--- config.mk ---
export PLATFORM = asap7
export DESIGN_NAME = lsu_pipe
export DESIGN_NICKNAME = d
export VERILOG_FILES = /design/src/rtl/lsu_pipe.sv
export SDC_FILE = /design/constraint.sdc
export NUM_CORES = 1
export LEC_CHECK = 0
export BUFFER_PORTS_ARGS = -buffer_cell BUFx2_ASAP7_75t_R
export CAP_MARGIN = 30
export CORE_ASPECT_RATIO = 1.75
export CORE_MARGIN = 0.5
export CORE_UTILIZATION = 60
export CORNER = TC
export CTS_BUF_LIST = BUFx2_ASAP7_75t_R BUFx4_ASAP7_75t_R BUFx8_ASAP7_75t_R
export DETAILED_ROUTE_END_ITERATION = 16
export HOLD_SLACK_MARGIN = 8.0
export PLACE_DENSITY = 0.89
export RECOVER_POWER = 100
export SLEW_MARGIN = 0
export SYNTH_ARGS = -nofsm -noshare
export SYNTH_HDL_FRONTEND = slang
export SYNTH_SLANG_ARGS = --single-unit
--- constraint.sdc ---
# times in ps, capacitances in fF
create_clock -name clk -period 1230 [get_ports clk]
set_input_delay 246 -clock clk [delete_from_list [all_inputs] [get_ports clk]]
set_output_delay 246 -clock clk [all_outputs]
set_load 2 [all_outputs]
--- src/rtl/lsu_pipe.sv ---
// lsu_pipe: load/store unit between execute and data memory, with a hold
// register for issue, an in-order tracking FIFO and a registered writeback.
// Ports: req_* (core request, valid/ready), mem_* (memory request/response),
// wb_* (load result, valid/ready), misalign_o/err_addr_o (misaligned access),
// busy_o (any work held, outstanding or awaiting writeback).
module lsu_pipe #(
  parameter int DATA_W  = 32,
  parameter int ADDR_W  = 32,
  parameter int RD_W    = 5,
  parameter int MAX_OUT = 2
) (
  input  logic                clk,
  input  logic                reset,
  input  logic                req_valid_i,
  output logic                req_ready_o,
  input  logic                req_wen_i,
  input  logic [1:0]          req_size_i,
  input  logic                req_signed_i,
  input  logic [ADDR_W-1:0]   req_addr_i,
  input  logic [DATA_W-1:0]   req_wdata_i,
  input  logic [RD_W-1:0]     req_rd_i,
  output logic                mem_valid_o,
  input  logic                mem_yumi_i,
  output logic [ADDR_W-1:0]   mem_addr_o,
  output logic [DATA_W-1:0]   mem_wdata_o,
  output logic [DATA_W/8-1:0] mem_be_o,
  output logic                mem_wen_o,
  input  logic                mem_rvalid_i,
  input  logic [DATA_W-1:0]   mem_rdata_i,
  output logic                mem_ryumi_o,
  output logic                wb_valid_o,
  output logic [RD_W-1:0]     wb_rd_o,
  output logic [DATA_W-1:0]   wb_data_o,
  input  logic                wb_ready_i,
  output logic                misalign_o,
  output logic [ADDR_W-1:0]   err_addr_o,
  output logic                busy_o
);

  localparam int BE_W  = DATA_W / 8;
  localparam int OFF_W = $clog2(BE_W);
  localparam int PTR_W = (MAX_OUT > 1) ? $clog2(MAX_OUT) : 1;
  localparam int CNT_W = $clog2(MAX_OUT + 1);

  typedef struct packed {
    logic             wen;
    logic [1:0]       size;
    logic             sgn;
    logic [OFF_W-1:0] off;
    logic [RD_W-1:0]  rd;
  } trk_t;

  logic              hold_valid_q, hold_valid_d;
  logic [ADDR_W-1:0] hold_addr_q, hold_addr_d;
  logic [DATA_W-1:0] hold_wdata_q, hold_wdata_d;
  logic [BE_W-1:0]   hold_be_q, hold_be_d;
  logic              hold_wen_q, hold_wen_d;

  trk_t              fifo_q [MAX_OUT];
  trk_t              fifo_d [MAX_OUT];
  logic [PTR_W-1:0]  wr_ptr_q, wr_ptr_d;
  logic [PTR_W-1:0]  rd_ptr_q, rd_ptr_d;
  logic [CNT_W-1:0]  count_q, count_d;

  logic              wb_valid_q, wb_valid_d;
  logic [RD_W-1:0]   wb_rd_q, wb_rd_d;
  logic [DATA_W-1:0] wb_data_q, wb_data_d;

  logic              misalign_q, misalign_d;
  logic [ADDR_W-1:0] err_addr_q, err_addr_d;

  logic              xfer, mis, push, pop, load_pop;
  logic [OFF_W-1:0]  req_off;
  logic [BE_W-1:0]   lane_mask, req_be;
  logic [DATA_W-1:0] req_wdata_rep;
  trk_t              req_trk, head;
  logic [DATA_W-1:0] rsp_shift, rsp_ext;
  logic              rsp_sbit;

  function automatic logic [PTR_W-1:0] ptr_inc(input logic [PTR_W-1:0] p);
    if (p == PTR_W'(MAX_OUT - 1)) return '0;
    return p + PTR_W'(1);
  endfunction

  assign req_ready_o = !hold_valid_q && (count_q < CNT_W'(MAX_OUT));
  assign xfer        = req_valid_i && req_ready_o;
  assign push        = xfer && !mis;
  assign req_off     = req_addr_i[OFF_W-1:0];
  assign req_be      = lane_mask << req_off;
  assign req_trk     = {req_wen_i, req_size_i, req_signed_i, req_off, req_rd_i};
  assign head        = fifo_q[rd_ptr_q];

  // Stores never stall on writeback; loads need the wb slot free or draining.
  assign mem_ryumi_o = mem_rvalid_i && (count_q != '0) &&
                       (head.wen || !wb_valid_q || wb_ready_i);
  assign pop         = mem_ryumi_o;
  assign load_pop    = pop && !head.wen;

  // A dword on a 32-bit bus cannot be served, so it is trapped as misaligned.
  always_comb begin
    mis = 1'b0;
    unique case (req_size_i)
      2'd0:    mis = 1'b0;
      2'd1:    mis = req_addr_i[0];
      2'd2:    mis = |req_addr_i[1:0];
      default: mis = (|req_addr_i[2:0]) || (DATA_W < 64);
    endcase
  end

  always_comb begin
    lane_mask     = '0;
    req_wdata_rep = '0;
    for (int i = 0; i < BE_W; i++) begin
      lane_mask[i] = (i < (1 << req_size_i));
      req_wdata_rep[8*i +: 8] =
        req_wdata_i[8*(i & ((1 << req_size_i) - 1)) +: 8];
    end
  end

  always_comb begin
    rsp_shift = mem_rdata_i >> {head.off, 3'b000};
    rsp_sbit  = 1'b0;
    rsp_ext   = '0;
    unique case (head.size)
      2'd0:    rsp_sbit = rsp_shift[7];
      2'd1:    rsp_sbit = rsp_shift[15];
      2'd2:    rsp_sbit = rsp_shift[31];
      default: rsp_sbit = rsp_shift[DATA_W-1];
    endcase
    rsp_sbit = rsp_sbit && head.sgn;
    for (int i = 0; i < DATA_W; i++) begin
      rsp_ext[i] = (i < (8 << head.size)) ? rsp_shift[i] : rsp_sbit;
    end
  end

  always_comb begin
    hold_valid_d = hold_valid_q;
    hold_addr_d  = hold_addr_q;
    hold_wdata_d = hold_wdata_q;
    hold_be_d    = hold_be_q;
    hold_wen_d   = hold_wen_q;
    if (hold_valid_q) begin
      if (mem_yumi_i) hold_valid_d = 1'b0;
    end else if (push) begin
      hold_valid_d = 1'b1;
      hold_addr_d  = req_addr_i;
      hold_wdata_d = req_wdata_rep;
      hold_be_d    = req_be;
      hold_wen_d   = req_wen_i;
    end

    fifo_d   = fifo_q;
    wr_ptr_d = wr_ptr_q;
    rd_ptr_d = rd_ptr_q;
    if (push) begin
      fifo_d[wr_ptr_q] = req_trk;
      wr_ptr_d = ptr_inc(wr_ptr_q);
    end
    if (pop) rd_ptr_d = ptr_inc(rd_ptr_q);

    count_d = count_q;
    unique case ({push, pop})
      2'b10:   count_d = count_q + CNT_W'(1);
      2'b01:   count_d = count_q - CNT_W'(1);
      default: count_d = count_q;
    endcase

    misalign_d = xfer && mis;
    err_addr_d = (xfer && mis) ? req_addr_i : err_addr_q;

    wb_valid_d = wb_valid_q;
    wb_rd_d    = wb_rd_q;
    wb_data_d  = wb_data_q;
    if (load_pop) begin
      wb_valid_d = 1'b1;
      wb_rd_d    = head.rd;
      wb_data_d  = rsp_ext;
    end else if (wb_ready_i) begin
      wb_valid_d = 1'b0;
    end
  end

  always_ff @(posedge clk or posedge reset) begin
    if (reset) begin
      hold_valid_q <= 1'b0;
      hold_addr_q  <= '0;
      hold_wdata_q <= '0;
      hold_be_q    <= '0;
      hold_wen_q   <= 1'b0;
      for (int i = 0; i < MAX_OUT; i++) fifo_q[i] <= '0;
      wr_ptr_q     <= '0;
      rd_ptr_q     <= '0;
      count_q      <= '0;
      wb_valid_q   <= 1'b0;
      wb_rd_q      <= '0;
      wb_data_q    <= '0;
      misalign_q   <= 1'b0;
      err_addr_q   <= '0;
    end else begin
      hold_valid_q <= hold_valid_d;
      hold_addr_q  <= hold_addr_d;
      hold_wdata_q <= hold_wdata_d;
      hold_be_q    <= hold_be_d;
      hold_wen_q   <= hold_wen_d;
      fifo_q       <= fifo_d;
      wr_ptr_q     <= wr_ptr_d;
      rd_ptr_q     <= rd_ptr_d;
      count_q      <= count_d;
      wb_valid_q   <= wb_valid_d;
      wb_rd_q      <= wb_rd_d;
      wb_data_q    <= wb_data_d;
      misalign_q   <= misalign_d;
      err_addr_q   <= err_addr_d;
    end
  end

  assign mem_valid_o = hold_valid_q;
  assign mem_addr_o  = hold_addr_q;
  assign mem_wdata_o = hold_wdata_q;
  assign mem_be_o    = hold_be_q;
  assign mem_wen_o   = hold_wen_q;
  assign wb_valid_o  = wb_valid_q;
  assign wb_rd_o     = wb_rd_q;
  assign wb_data_o   = wb_data_q;
  assign misalign_o  = misalign_q;
  assign err_addr_o  = err_addr_q;
  assign busy_o      = hold_valid_q || (count_q != '0) || wb_valid_q;

endmodule

==> results of run 1 <==
[worst paths after layout]
check	from	end	cells past startpoint	slack [ps]
max	req_size_i[1]	err_addr_o[24]$_DFFE_PP0P_	7	413
min	mem_wdata_o[18]$_DFFE_PP0P_	mem_wdata_o[18]$_DFFE_PP0P_	1	57
max reg2reg	rd_ptr_q$_DFFE_PP0P_	wb_data_o[25]$_DFFE_PP0P_	6	727
min reg2reg	mem_wdata_o[18]$_DFFE_PP0P_	mem_wdata_o[18]$_DFFE_PP0P_	1	57
max in group asynchronous	reset	mem_wdata_o[28]$_DFFE_PP0P_	4	434
min in group asynchronous	reset	wb_rd_o[2]$_DFFE_PP0P_	2	381
[layout by cell type, fill, tap and decap left out, types with 3 or more instances in the layout]
| cell type | netlist | layout |
|---|---|---|
| AND2x2 | 51 | 51 |
| AND3x1 | 13 | 13 |
| AO21x1 | 144 | 144 |
| AO221x1 | 9 | 9 |
| AO221x2 | 8 | 8 |
| AO22x1 | 8 | 8 |
| AO32x1 | 3 | 3 |
| AOI21x1 | 19 | 19 |
| BUFx2 | 59 | 261 |
| BUFx8 | 0 | 17 |
| DFFASRHQNx1 | 167 | 167 |
| INVx1 | 168 | 169 |
| INVx5 | 0 | 4 |
| INVx6 | 0 | 3 |
| NAND2x1 | 49 | 49 |
| NOR2x1 | 5 | 5 |
| OA211x2 | 35 | 35 |
| OA21x2 | 117 | 117 |
| OAI21x1 | 3 | 3 |
| OR2x2 | 5 | 5 |
| OR2x4 | 8 | 8 |
| OR3x1 | 10 | 10 |
| TIEHIx1 | 1 | 167 |
| XNOR2x2 | 4 | 4 |
[cells in the mapped netlist, drive strengths merged]
| cell | instances |
|---|---|
| INV | 169 |
| DFFASRHQN | 167 |
| AO21 | 144 |
| OA21 | 117 |
| BUF | 62 |
| AND2 | 52 |
| NAND2 | 49 |
| OA211 | 35 |
| AOI21 | 19 |
| AO221 | 17 |
| AND3 | 13 |
| OR2 | 13 |
| OR3 | 10 |
| AO22 | 8 |
| NOR2 | 5 |
| XNOR2 | 4 |
| AO32 | 3 |
| OAI21 | 3 |
| AND4 | 2 |
| AO211 | 1 |
| TIEHI | 1 |
[cell type report]
| class | count | area, um2 | area share [%] |
|---|---|---|---|
| Tie cell | 167 | 7.305 | 4.721 |
| Tap cell | 140 | 4.082 | 2.639 |
| Clock buffer | 20 | 3.222 | 2.083 |
| Timing Repair Buffer | 261 | 19.06 | 12.32 |
| Multi-Input combinational cell | 495 | 48.99 | 31.66 |
| Clock inverter | 12 | 1.371 | 0.8858 |
| Sequential cell | 167 | 63.31 | 40.92 |
| Inverter | 169 | 7.392 | 4.778 |
[sequential cells by signal, indices dropped and copies added, names as in the netlist]
name         cells
fifo_q          22
wb_valid_o       1
count_q          2
mem_wen_o        1
wb_data_o       32
err_addr_o      32
wb_rd_o          5
mem_wdata_o     32
mem_valid_o      1
mem_be_o         4
misalign_o       1
wr_ptr_q         1
rd_ptr_q         1
mem_addr_o      32
[worst max-delay path, cell delays in order]
cell	delay, ps
BUFx2	59
AO21x1	46
OAI21x1	10
BUFx2	96
INVx1	145
NAND2x1	188
OA21x2	54
[report_power, final]
part | internal [mW] | leakage (nW) | total [mW] | switching, mW
Combinational | 0.213 | 69.9 | 0.424 | 0.211
Sequential | 0.273 | 30.2 | 0.309 | 0.0363
Clock | 0.0549 | 5.74 | 0.118 | 0.0631
Total | 0.541 | 106 | 0.851 | 0.310
[through the flow]
| step | hold slack, ps | utilization [%] | power (mW) |
|---|---|---|---|
| after floorplan | 56.03 | - | 0.6312 |
| after global placement | 57.86 | 73.53 | 0.7288 |
| after detailed placement | 58.19 | 73.53 | 0.7345 |
| after CTS | 57.65 | 75.78 | 0.8505 |
| after global routing | 58.59 | 75.80 | 0.8771 |
| final | 56.84 | 75.80 | 0.8506 |
[logic make-up (layout without fill, tap and decap cells)]
| kind of cell | after synthesis | count (layout) |
|---|---|---|
| xor gates and xnor gates | 4 | 4 |
| DFF | 167 | 167 |
| AOI/OAI and AO/OA | 347 | 347 |
| buffers and inverters | 231 | 462 |
| other | 1 | 167 |
| and+or+nand+nor | 144 | 144 |
[layer usage]
| metal | wire, um | vias to the layer above | part of all wire (%) |
|---|---|---|---|
| M1 | - | 3520 | - |
| M2 | 767 | 5185 | 27 |
| M3 | 1535 | 864 | 55 |
| M7 | 0 | - | 0 |
| M6 | 0 | 0 | 0 |
| M5 | 120 | 0 | 4.3 |
| M4 | 375 | 153 | 13 |
==> impl_metrics.py, run 1 <==
metrics = {
    "detailed_routing": {
        "ant_nets": 0,
        "viasPerCell": 6.794,
        "drc_errors": 0,
        "vias": 9722,
        "drtIter0Drc": 239,
        "drt-total-wl_um": 2798,
        "avgRoutedWirePerCell_um": 1.955,
        "dr.pass1.iters": 4,
    },
    "status": {
        "violations": "capacitance limit, slew limit",
        "status": "finished with violations",
    },
    "floorplanning": {
        "die_w_um": 11.89,
        "pin_count": 255,
        "die-area_um2": 238.3,
        "initial_utilization_pct": 60.96,
        "fp-row-count": 70,
        "die_height_um": 20.05,
        "coreArea_um2": 204.1,
    },
    "worst_setup_path": {
        "cp.required_ps": 1286,
        "cp_data_arrival_time_ps": 874,
        "cp-start-kind": "input port",
        "critPathKind": "input port to flip-flop",
        "worstSetupEndpointType": "flip-flop",
        "worstPathMaxFanout": 52,
    },
    "global_route": {
        "grt_pass1_wl_um": 4420,
        "m4_usage_pct": 4.502,
        "busiest_layer": "M3",
        "grt_pass1_vias": 9207,
        "use_m2_pct": 29.80,
        "track_usage_pct": 14.48,
        "grt_use_m3_pct": 31.81,
        "overflow": 0,
        "grt_start_max_net_pins": 98,
    },
    "placement": {
        "dpl.cell_count": 1397,
        "hpwl_um": 2074,
        "place_congestion": 0.5994,
        "place_area_um2": 150.1,
        "io_buffers": 254,
        "dp_slack_ps": 394.8,
    },
    "clocking": {
        "cts_setup_buffers": 0,
        "cts_resized": 0,
        "insertion_delay_ps": 80,
        "cts_sinks": 167,
        "cts_tree": "done",
        "cts_htree_levels": 4,
        "cts_buffers": 17,
        "cts_hold_buf": 0,
        "root_buffer": "BUFx4",
        "clkTransAtPathRegs_ps": 18,
        "clk_path_buf_depth": 2,
    },
    "pwr": {
        "power.density_mw_per_mm2": 5498,
        "p_leak_nw": 105.8,
        "ir_drop_mv": 2.361,
    },
    "sta": {
        "rsz0062_at_grt": "false",
        "slew-limit-headroom_pct": -160.6,
        "clock_skew_ps": 5.410,
        "hold_viol": 0,
        "fmax_mhz": 1223,
        "drv_slew": 98,
        "setup-tns-final_ps": 0,
        "worst-slew-pin-transition_ps": 833.8,
        "fin_crit_sh_pct": 66.46,
        "setup_viol_count_final": 0,
        "worst_slack_ps": 412.5,
        "period_minus_slack_ps": 817.5,
    },
    "worst_hold_path": {
        "min_path_type": "flip-flop to flip-flop",
    },
    "logic_synthesis": {
        "syn-instance-count": 894,
        "yosys_register_bits": 167,
        "synth_seq_area_share_pct": 50.88,
        "syn_area_per_cell_um2": 0.1392,
        "synth_area_leaders": "DFFASRHQNx1 (51%), AO21x1 (10%), OA21x2 (9.6%), INVx1 (5.9%), AND2x2 (3.6%)",
        "synthSimpleGateAreaFrac_pct": 10.39,
        "synth_comb_area_leader": "compound AO/OA/AOI/OAI gates",
        "netlist.area_leader.share_pct": 50.88,
        "synth_cell_types": 28,
        "synth_top_area_cell": "DFFASRHQNx1",
        "syn-cell-area_um2": 124.4,
        "yosys.area_share.adder_pct": 0,
        "synth_compound_area_share_pct": 28.46,
        "synth_xor_area_share_pct": 0.5156,
        "ys_warn_count": 1,
    },
    "cells_and_area": {
        "fillCellCount": 1041,
        "nets": 1389,
        "antenna_cells": 0,
        "areaGrowthSynthToFinish_pct": 24.35,
        "fin_area_um2": 154.7,
        "final_cells": 1431,
        "drive_gt1_share_pct": 40.59,
    },
    "job": {
        "cap_violations": 1,
    },
}
Note: power is estimated with default switching activity, not from simulation.
==> inputs of run 2 (changes only) <==
--- a/config.mk
+++ b/config.mk
@@ -5,16 +5,17 @@
 export SDC_FILE = /design/constraint.sdc
 export NUM_CORES = 1
 export LEC_CHECK = 0
+export ABC_AREA = 1
 export BUFFER_PORTS_ARGS = -buffer_cell BUFx2_ASAP7_75t_R
 export CAP_MARGIN = 30
 export CORE_ASPECT_RATIO = 1.75
 export CORE_MARGIN = 0.5
-export CORE_UTILIZATION = 60
+export CORE_UTILIZATION = 50
 export CORNER = TC
 export CTS_BUF_LIST = BUFx2_ASAP7_75t_R BUFx4_ASAP7_75t_R BUFx8_ASAP7_75t_R
 export DETAILED_ROUTE_END_ITERATION = 16
 export HOLD_SLACK_MARGIN = 8.0
-export PLACE_DENSITY = 0.89
+export PLACE_DENSITY = 0.8
 export RECOVER_POWER = 100
 export SLEW_MARGIN = 0
 export SYNTH_ARGS = -nofsm -noshare
==> constraint.sdc (replaced) <==
# times in ps, capacitances in fF
create_clock -name clk -period 670 [get_ports clk]
set_input_delay 134 -clock clk [delete_from_list [all_inputs] [get_ports clk]]
set_output_delay 134 -clock clk [all_outputs]
set_load 2 [all_outputs]
==> impl_metrics.py, run 2 <==
metrics = {
    "logic_synthesis": {
        "ys.flop_type": "DFFASRHQNx1",
        "syn_area_per_cell_um2": 0.1356,
        "synth.top_cells.by_count": "INVx1 (181), DFFASRHQNx1 (167), AO21x1 (162), AND2x2 (60)",
        "yosysMostFrequentCell": "INVx1",
        "synth_seq_area_share_pct": 50.76,
        "synth_area_leaders": "DFFASRHQNx1 (51%), AO21x1 (11%), INVx1 (6.3%), AND2x2 (4.2%), AND3x1 (4.1%)",
        "netlist.area_leader.share_pct": 50.76,
        "syn-instance-count": 920,
        "yosys_register_bits": 167,
        "ys_warn_count": 1,
        "syn-cell-area_um2": 124.7,
        "synth_top_area_cell": "DFFASRHQNx1",
        "synthArstFlopShare_pct": 100.0,
        "synth_cell_types": 28,
    },
    "sta": {
        "clock_skew_ps": 4.520,
        "fin_crit_sh_pct": 79.42,
        "whs_ps": 57.19,
        "worst-slew-pin-transition_ps": 549.6,
        "rsz0062_at_grt": "false",
        "setup_viol_count_final": 0,
        "period_minus_slack_ps": 532.1,
        "slew-limit-headroom_pct": -71.75,
        "hold_viol": 0,
        "fmax_mhz": 1879,
        "drv_slew": 62,
        "setup-tns-final_ps": 0,
    },
    "detailed_routing": {
        "viasPerCell": 6.235,
        "drc_errors": 0,
        "drt-total-wl_um": 2719,
        "vias": 9246,
        "avgRoutedWirePerCell_um": 1.833,
        "dr.pass1.iters": 4,
        "ant_nets": 0,
        "drtIter0Drc": 173,
    },
    "worst_setup_path": {
        "cp_data_arrival_time_ps": 602,
        "cpMostUsedCell": "NAND2x1",
        "critPathBufInv": 1,
        "path_cells": "INVx1 > NAND2x1 > NAND2x1 > NAND2x1 > AOI21x1 > OAI21x1 > AOI21x1 > NAND2x1 > AOI21x1",
        "crit_path_top_delay_cell": "DFFASRHQNx1",
        "critPathMaxStageDelay_ps": 115,
        "path_delay_family": "simple AND/OR/NAND/NOR gates",
        "worstPathMaxFanout": 24,
        "worstSetupEndpointType": "flip-flop",
        "cp-start-kind": "flip-flop",
        "critPathKind": "flip-flop to flip-flop",
        "path_depth": 9,
        "reg2reg_depth": 9,
        "cp.required_ps": 740,
    },
    "floorplanning": {
        "die_height_um": 21.89,
        "coreArea_um2": 247.0,
        "fp-row-count": 77,
        "die_w_um": 12.94,
        "initial_utilization_pct": 50.50,
        "die-area_um2": 283.2,
        "pin_count": 255,
    },
    "clocking": {
        "clk_path_buf_depth": 2,
        "cts_setup_buffers": 0,
        "cts_buffers": 17,
        "clkTransAtPathRegs_ps": 18,
        "cts_tree": "done",
        "cts_sinks": 167,
        "cts_hold_buf": 0,
        "insertion_delay_ps": 81,
        "cts_resized": 0,
        "cts_htree_levels": 4,
        "root_buffer": "BUFx4",
    },
    "cells_and_area": {
        "nets": 1427,
        "final_cell_mix": "BUFx2 (264), INVx1 (183), DFFASRHQNx1 (167), TIEHIx1 (167), AO21x1 (162)",
        "final_common_cell": "BUFx2",
        "fillCellCount": 1318,
        "drive_gt1_share_pct": 31.60,
        "fin_area_um2": 155.7,
        "antenna_cells": 0,
        "areaGrowthSynthToFinish_pct": 24.88,
    },
    "global_route": {
        "grt_pass1_vias": 8956,
        "track_usage_pct": 11.99,
        "grt_pass1_wl_um": 4317,
        "grt_start_max_net_pins": 108,
        "overflow": 0,
    },
    "pwr": {
        "p_sw_mw": 0.6374,
        "power_frac_clock_pct": 13.0,
        "ir_drop_mv": 2.910,
        "swShare_pct": 38.91,
        "p_leak_nw": 99.45,
        "p_comb_share_pct": 51.3,
        "intPower_mw": 1.001,
        "seqPwrFrac_pct": 35.6,
        "power.density_mw_per_mm2": 10520,
    },
    "placement": {
        "place_congestion": 0.5705,
        "hpwl_um": 2022,
        "io_buffers": 254,
        "place_area_um2": 151.6,
    },
    "status": {
        "status": "finished with violations",
        "violations": "capacitance limit, slew limit",
    },
    "job": {
        "cap_violations": 1,
    },
    "worst_hold_path": {
        "min_path_type": "flip-flop to flip-flop",
        "hold_path_depth": 1,
    },
}
## run 2: changes by cell type in the layout (fill, tap and decap cells not counted), moves of 18 or more
cell	delta
AO21x1	+18
AND3x1	+46
OA21x2	-76
NOR2x1	+55
AOI21x1	+21
OA211x2	-30
## run 2: final timing paths
check                                               from                         to  slack [ps]
worst max-delay path                rd_ptr_q$_DFFE_PP0P_  wb_data_o[20]$_DFFE_PP0P_         138
worst min-delay path            wb_data_o[4]$_DFFE_PP0P_   wb_data_o[4]$_DFFE_PP0P_          57
worst max register to register      rd_ptr_q$_DFFE_PP0P_  wb_data_o[20]$_DFFE_PP0P_         138
worst min register to register  wb_data_o[4]$_DFFE_PP0P_   wb_data_o[4]$_DFFE_PP0P_          57
max in group asynchronous                          reset     fifo_q[19]$_DFFE_PP0P_         237
min in group asynchronous                          reset   wb_data_o[0]$_DFFE_PP0P_         179
## run 2: area by class of cell
class                      instances  area [um2]  share of cell area [%]
sequential                       167       63.31                   40.65
inverter                         184       8.092                   5.196
multi-input combinational        515       48.84                   31.36
clock buffer                      25       3.791                   2.434
tap                              154       4.491                   2.883
tie                              167       7.305                   4.690
timing repair buffer             264       19.38                   12.44
clock inverter                     7      0.5395                  0.3464
## run 2: power by group through the flow
stage	Sequential, mW	Combinational [mW]	Clock [mW]
after floorplan	0.577	0.660	0
after global placement	0.588	0.836	0
after detailed placement	0.590	0.844	0
after CTS	0.583	0.847	0.216
after global routing	0.591	0.884	0.225
final	0.584	0.841	0.213
## run 2: logic make-up (layout without fill, tap and decap cells)
logic type	Yosys count	count (layout)	share of synthesized area, %
AND/OR/NAND/NOR	231	231	16.44
other	1	167	0.03507
flip-flops	167	167	50.76
buffers and inverters	237	480	9.902
AO/OA/AOI/OAI	279	279	22.22
XOR/XNOR	5	5	0.6430
## run 2: layer usage
layer	up-vias	routed length, um	track usage, %
M5	0	101	3.902
M6	0	0	0
M1	3521	-	-
M2	4928	867	24.56
M3	680	1435	25.82
M7	-	0	0
M4	117	314	4.589
## run 2: through the flow
step | std cells | total power, mW | setup WS [ps] | util (%)
3_3_place_gp | 1450 | 1.424 | 93.78 | 61.40
6_report | 1483 | 1.638 | 137.9 | 63.06
2_1_floorplan | 1086 | 1.236 | 81.22 | -
3_5_place_dp | 1450 | 1.433 | 89.63 | 61.40
5_1_grt | 1483 | 1.700 | 106.8 | 63.06
4_1_cts | 1482 | 1.646 | 171.6 | 63.15
==> inputs of run 3 (changes only) <==
--- a/config.mk
+++ b/config.mk
@@ -10,12 +10,12 @@
 export CAP_MARGIN = 30
 export CORE_ASPECT_RATIO = 1.75
 export CORE_MARGIN = 0.5
-export CORE_UTILIZATION = 50
+export CORE_UTILIZATION = 56
 export CORNER = TC
 export CTS_BUF_LIST = BUFx2_ASAP7_75t_R BUFx4_ASAP7_75t_R BUFx8_ASAP7_75t_R
 export DETAILED_ROUTE_END_ITERATION = 16
 export HOLD_SLACK_MARGIN = 8.0
-export PLACE_DENSITY = 0.8
+export PLACE_DENSITY = 0.84
 export RECOVER_POWER = 100
 export SLEW_MARGIN = 0
 export SYNTH_ARGS = -nofsm -noshare
==> constraint.sdc (replaced) <==
# times in ps, capacitances in fF
create_clock -name clk -period 550 [get_ports clk]
set_input_delay 110 -clock clk [delete_from_list [all_inputs] [get_ports clk]]
set_output_delay 110 -clock clk [all_outputs]
set_load 2 [all_outputs]
==> impl_metrics.py, run 3 (synthesis gave the netlist of run 2 again) <==
metrics = {
    "detailed_routing": {
        "ant_nets": 0,
        "vias": 9455,
        "dr.pass1.iters": 4,
        "drtIter0Drc": 167,
        "m4_length_um": 317,
        "m2Wirelength_um": 775,
        "m3RoutedLength_um": 1491,
        "viasPerCell": 6.410,
        "avgRoutedWirePerCell_um": 1.829,
        "drc_errors": 0,
        "drt-total-wl_um": 2698,
    },
    "worst_setup_path": {
        "r2r_end": "wb_data_o[30]$_DFFE_PP0P_",
        "critPathKind": "flip-flop to flip-flop",
        "crit_path_top_delay_cell": "NAND2x1",
        "r2r_slack_ps": 105,
        "worstSetupEndpointType": "flip-flop",
        "cp_data_arrival_time_ps": 516,
        "cpMostUsedCell": "AOI21x1",
        "worstPathMaxFanout": 16,
        "path_cells": "BUFx2 > INVx2 > OR2x2 > OAI21x1 > NAND2x1 > NOR2x1 > AOI21x1 > AOI21x1 > NAND2x1 > AOI21x1",
        "reg2reg_depth": 10,
        "cp-start-kind": "flip-flop",
        "critPathMaxStageDelay_ps": 81,
        "reg2reg_from": "rd_ptr_q$_DFFE_PP0P_",
        "cp.required_ps": 621,
    },
    "global_route": {
        "overflow": 0,
        "grt_pass1_vias": 9094,
        "track_usage_pct": 13.23,
        "grt_pass1_wl_um": 4297,
        "grt_start_max_net_pins": 79,
    },
    "cells_and_area": {
        "final_cells": 1475,
        "final_common_cell": "BUFx2",
        "nets": 1429,
        "final_cell_mix": "BUFx2 (260), INVx1 (182), DFFASRHQNx1 (167), TIEHIx1 (167), AO21x1 (162)",
        "fin_area_um2": 155.7,
        "drive_gt1_share_pct": 31.86,
        "areaGrowthSynthToFinish_pct": 24.88,
        "fillCellCount": 1173,
        "antenna_cells": 0,
        "final_util_pct": 71.33,
    },
    "clocking": {
        "cts_setup_buffers": 0,
        "cts_tree": "done",
        "cts_htree_levels": 4,
        "root_buffer": "BUFx4",
        "cts_buffers": 17,
        "cts_hold_buf": 0,
        "insertion_delay_ps": 82,
        "cts_sinks": 167,
        "clkTransAtPathRegs_ps": 18,
        "cts_resized": 0,
        "clk_path_buf_depth": 2,
    },
    "sta": {
        "worst_slack_ps": 104.8,
        "drv_slew": 61,
        "slew-limit-headroom_pct": -59.20,
        "fin_crit_sh_pct": 80.94,
        "worst-slew-pin-transition_ps": 509.4,
        "clock_skew_ps": 6.155,
        "period_minus_slack_ps": 445.2,
        "setup-tns-final_ps": 0,
        "rsz0062_at_grt": "false",
        "hold_viol": 0,
        "whs_ps": 37.36,
        "fmax_mhz": 2246,
        "setup_viol_count_final": 0,
    },
    "placement": {
        "place_congestion": 0.5650,
        "place_area_um2": 151.8,
        "io_buffers": 254,
        "dp_slack_ps": 69.83,
        "hpwl_um": 2019,
        "dpl.cell_count": 1443,
    },
    "floorplanning": {
        "die_w_um": 12.28,
        "die-area_um2": 254.7,
        "fp-row-count": 72,
        "pin_count": 255,
        "coreArea_um2": 218.4,
        "die_height_um": 20.74,
        "initial_utilization_pct": 57.12,
    },
    "worst_hold_path": {
        "min_path_type": "input port to flip-flop",
        "hold_path_depth": 2,
        "hold_path.startpoint": "mem_yumi_i",
        "hold_end": "mem_valid_o$_DFF_PP0_",
    },
    "pwr": {
        "fin_total_pwr_mw": 2.001,
        "ir_drop_mv": 7.940,
        "power.density_mw_per_mm2": 12850,
        "p_leak_nw": 99.88,
    },
    "status": {
        "status": "finished with violations",
        "violations": "capacitance limit, slew limit",
    },
    "job": {
        "cap_violations": 1,
    },
}
-- run 3: power breakdown --
| group | total, mW | switching [mW] | internal (mW) | leakage, nW |
|---|---|---|---|---|
| clock network | 0.256 | 0.133 | 0.124 | 5.51 |
| registers | 0.705 | 0.0924 | 0.613 | 29.3 |
| logic | 1.04 | 0.563 | 0.476 | 65.1 |
-- run 3: metal layers --
metal / part of all wire (%) / vias to the layer above / global-route usage, %
M3: 55 / 707 / 29.76
M2: 29 / 5070 / 25.40
M4: 12 / 151 / 5.120
M5: 4.2 / 2 / 4.315
M1: - / 3525 / -
M7: 0 / - / 0
M6: 0 / 0 / 0
-- run 3: worst max-delay path: cells and delay by family (launching register included) --
kind | cells | cell delay, ps
compound gates | 4 | 79
buf+inv | 2 | 82
flops | 1 | 56
simple gates | 4 | 212
-- run 3: layout make-up --
class | count | area [um2] | area share (%)
Tie cell | 167 | 7.305 | 4.690
Timing Repair Buffer | 266 | 19.67 | 12.63
Multi-Input combinational cell | 515 | 48.90 | 31.40
Clock inverter | 12 | 0.9331 | 0.5991
Clock buffer | 20 | 3.324 | 2.134
Inverter | 184 | 8.106 | 5.205
Sequential cell | 167 | 63.31 | 40.65
Tap cell | 144 | 4.199 | 2.696
-- run 3: worst max path at each step --
stage                                end            startpoint  slack [ps]  depth (start not counted)
5_1_grt        wb_data_o[30]$_DFFE_PP0P_  rd_ptr_q$_DFFE_PP0P_          83                         10
4_1_cts                      mem_ryumi_o  rd_ptr_q$_DFFE_PP0P_         145                          6
2_1_floorplan     fifo_q[17]$_DFFE_PP0P_         req_addr_i[0]         196                         10
3_3_place_gp      fifo_q[13]$_DFFE_PP0P_         req_size_i[1]          75                          9
3_5_place_dp      fifo_q[13]$_DFFE_PP0P_         req_size_i[1]          70                          9
6_report       wb_data_o[30]$_DFFE_PP0P_  rd_ptr_q$_DFFE_PP0P_         105                         10
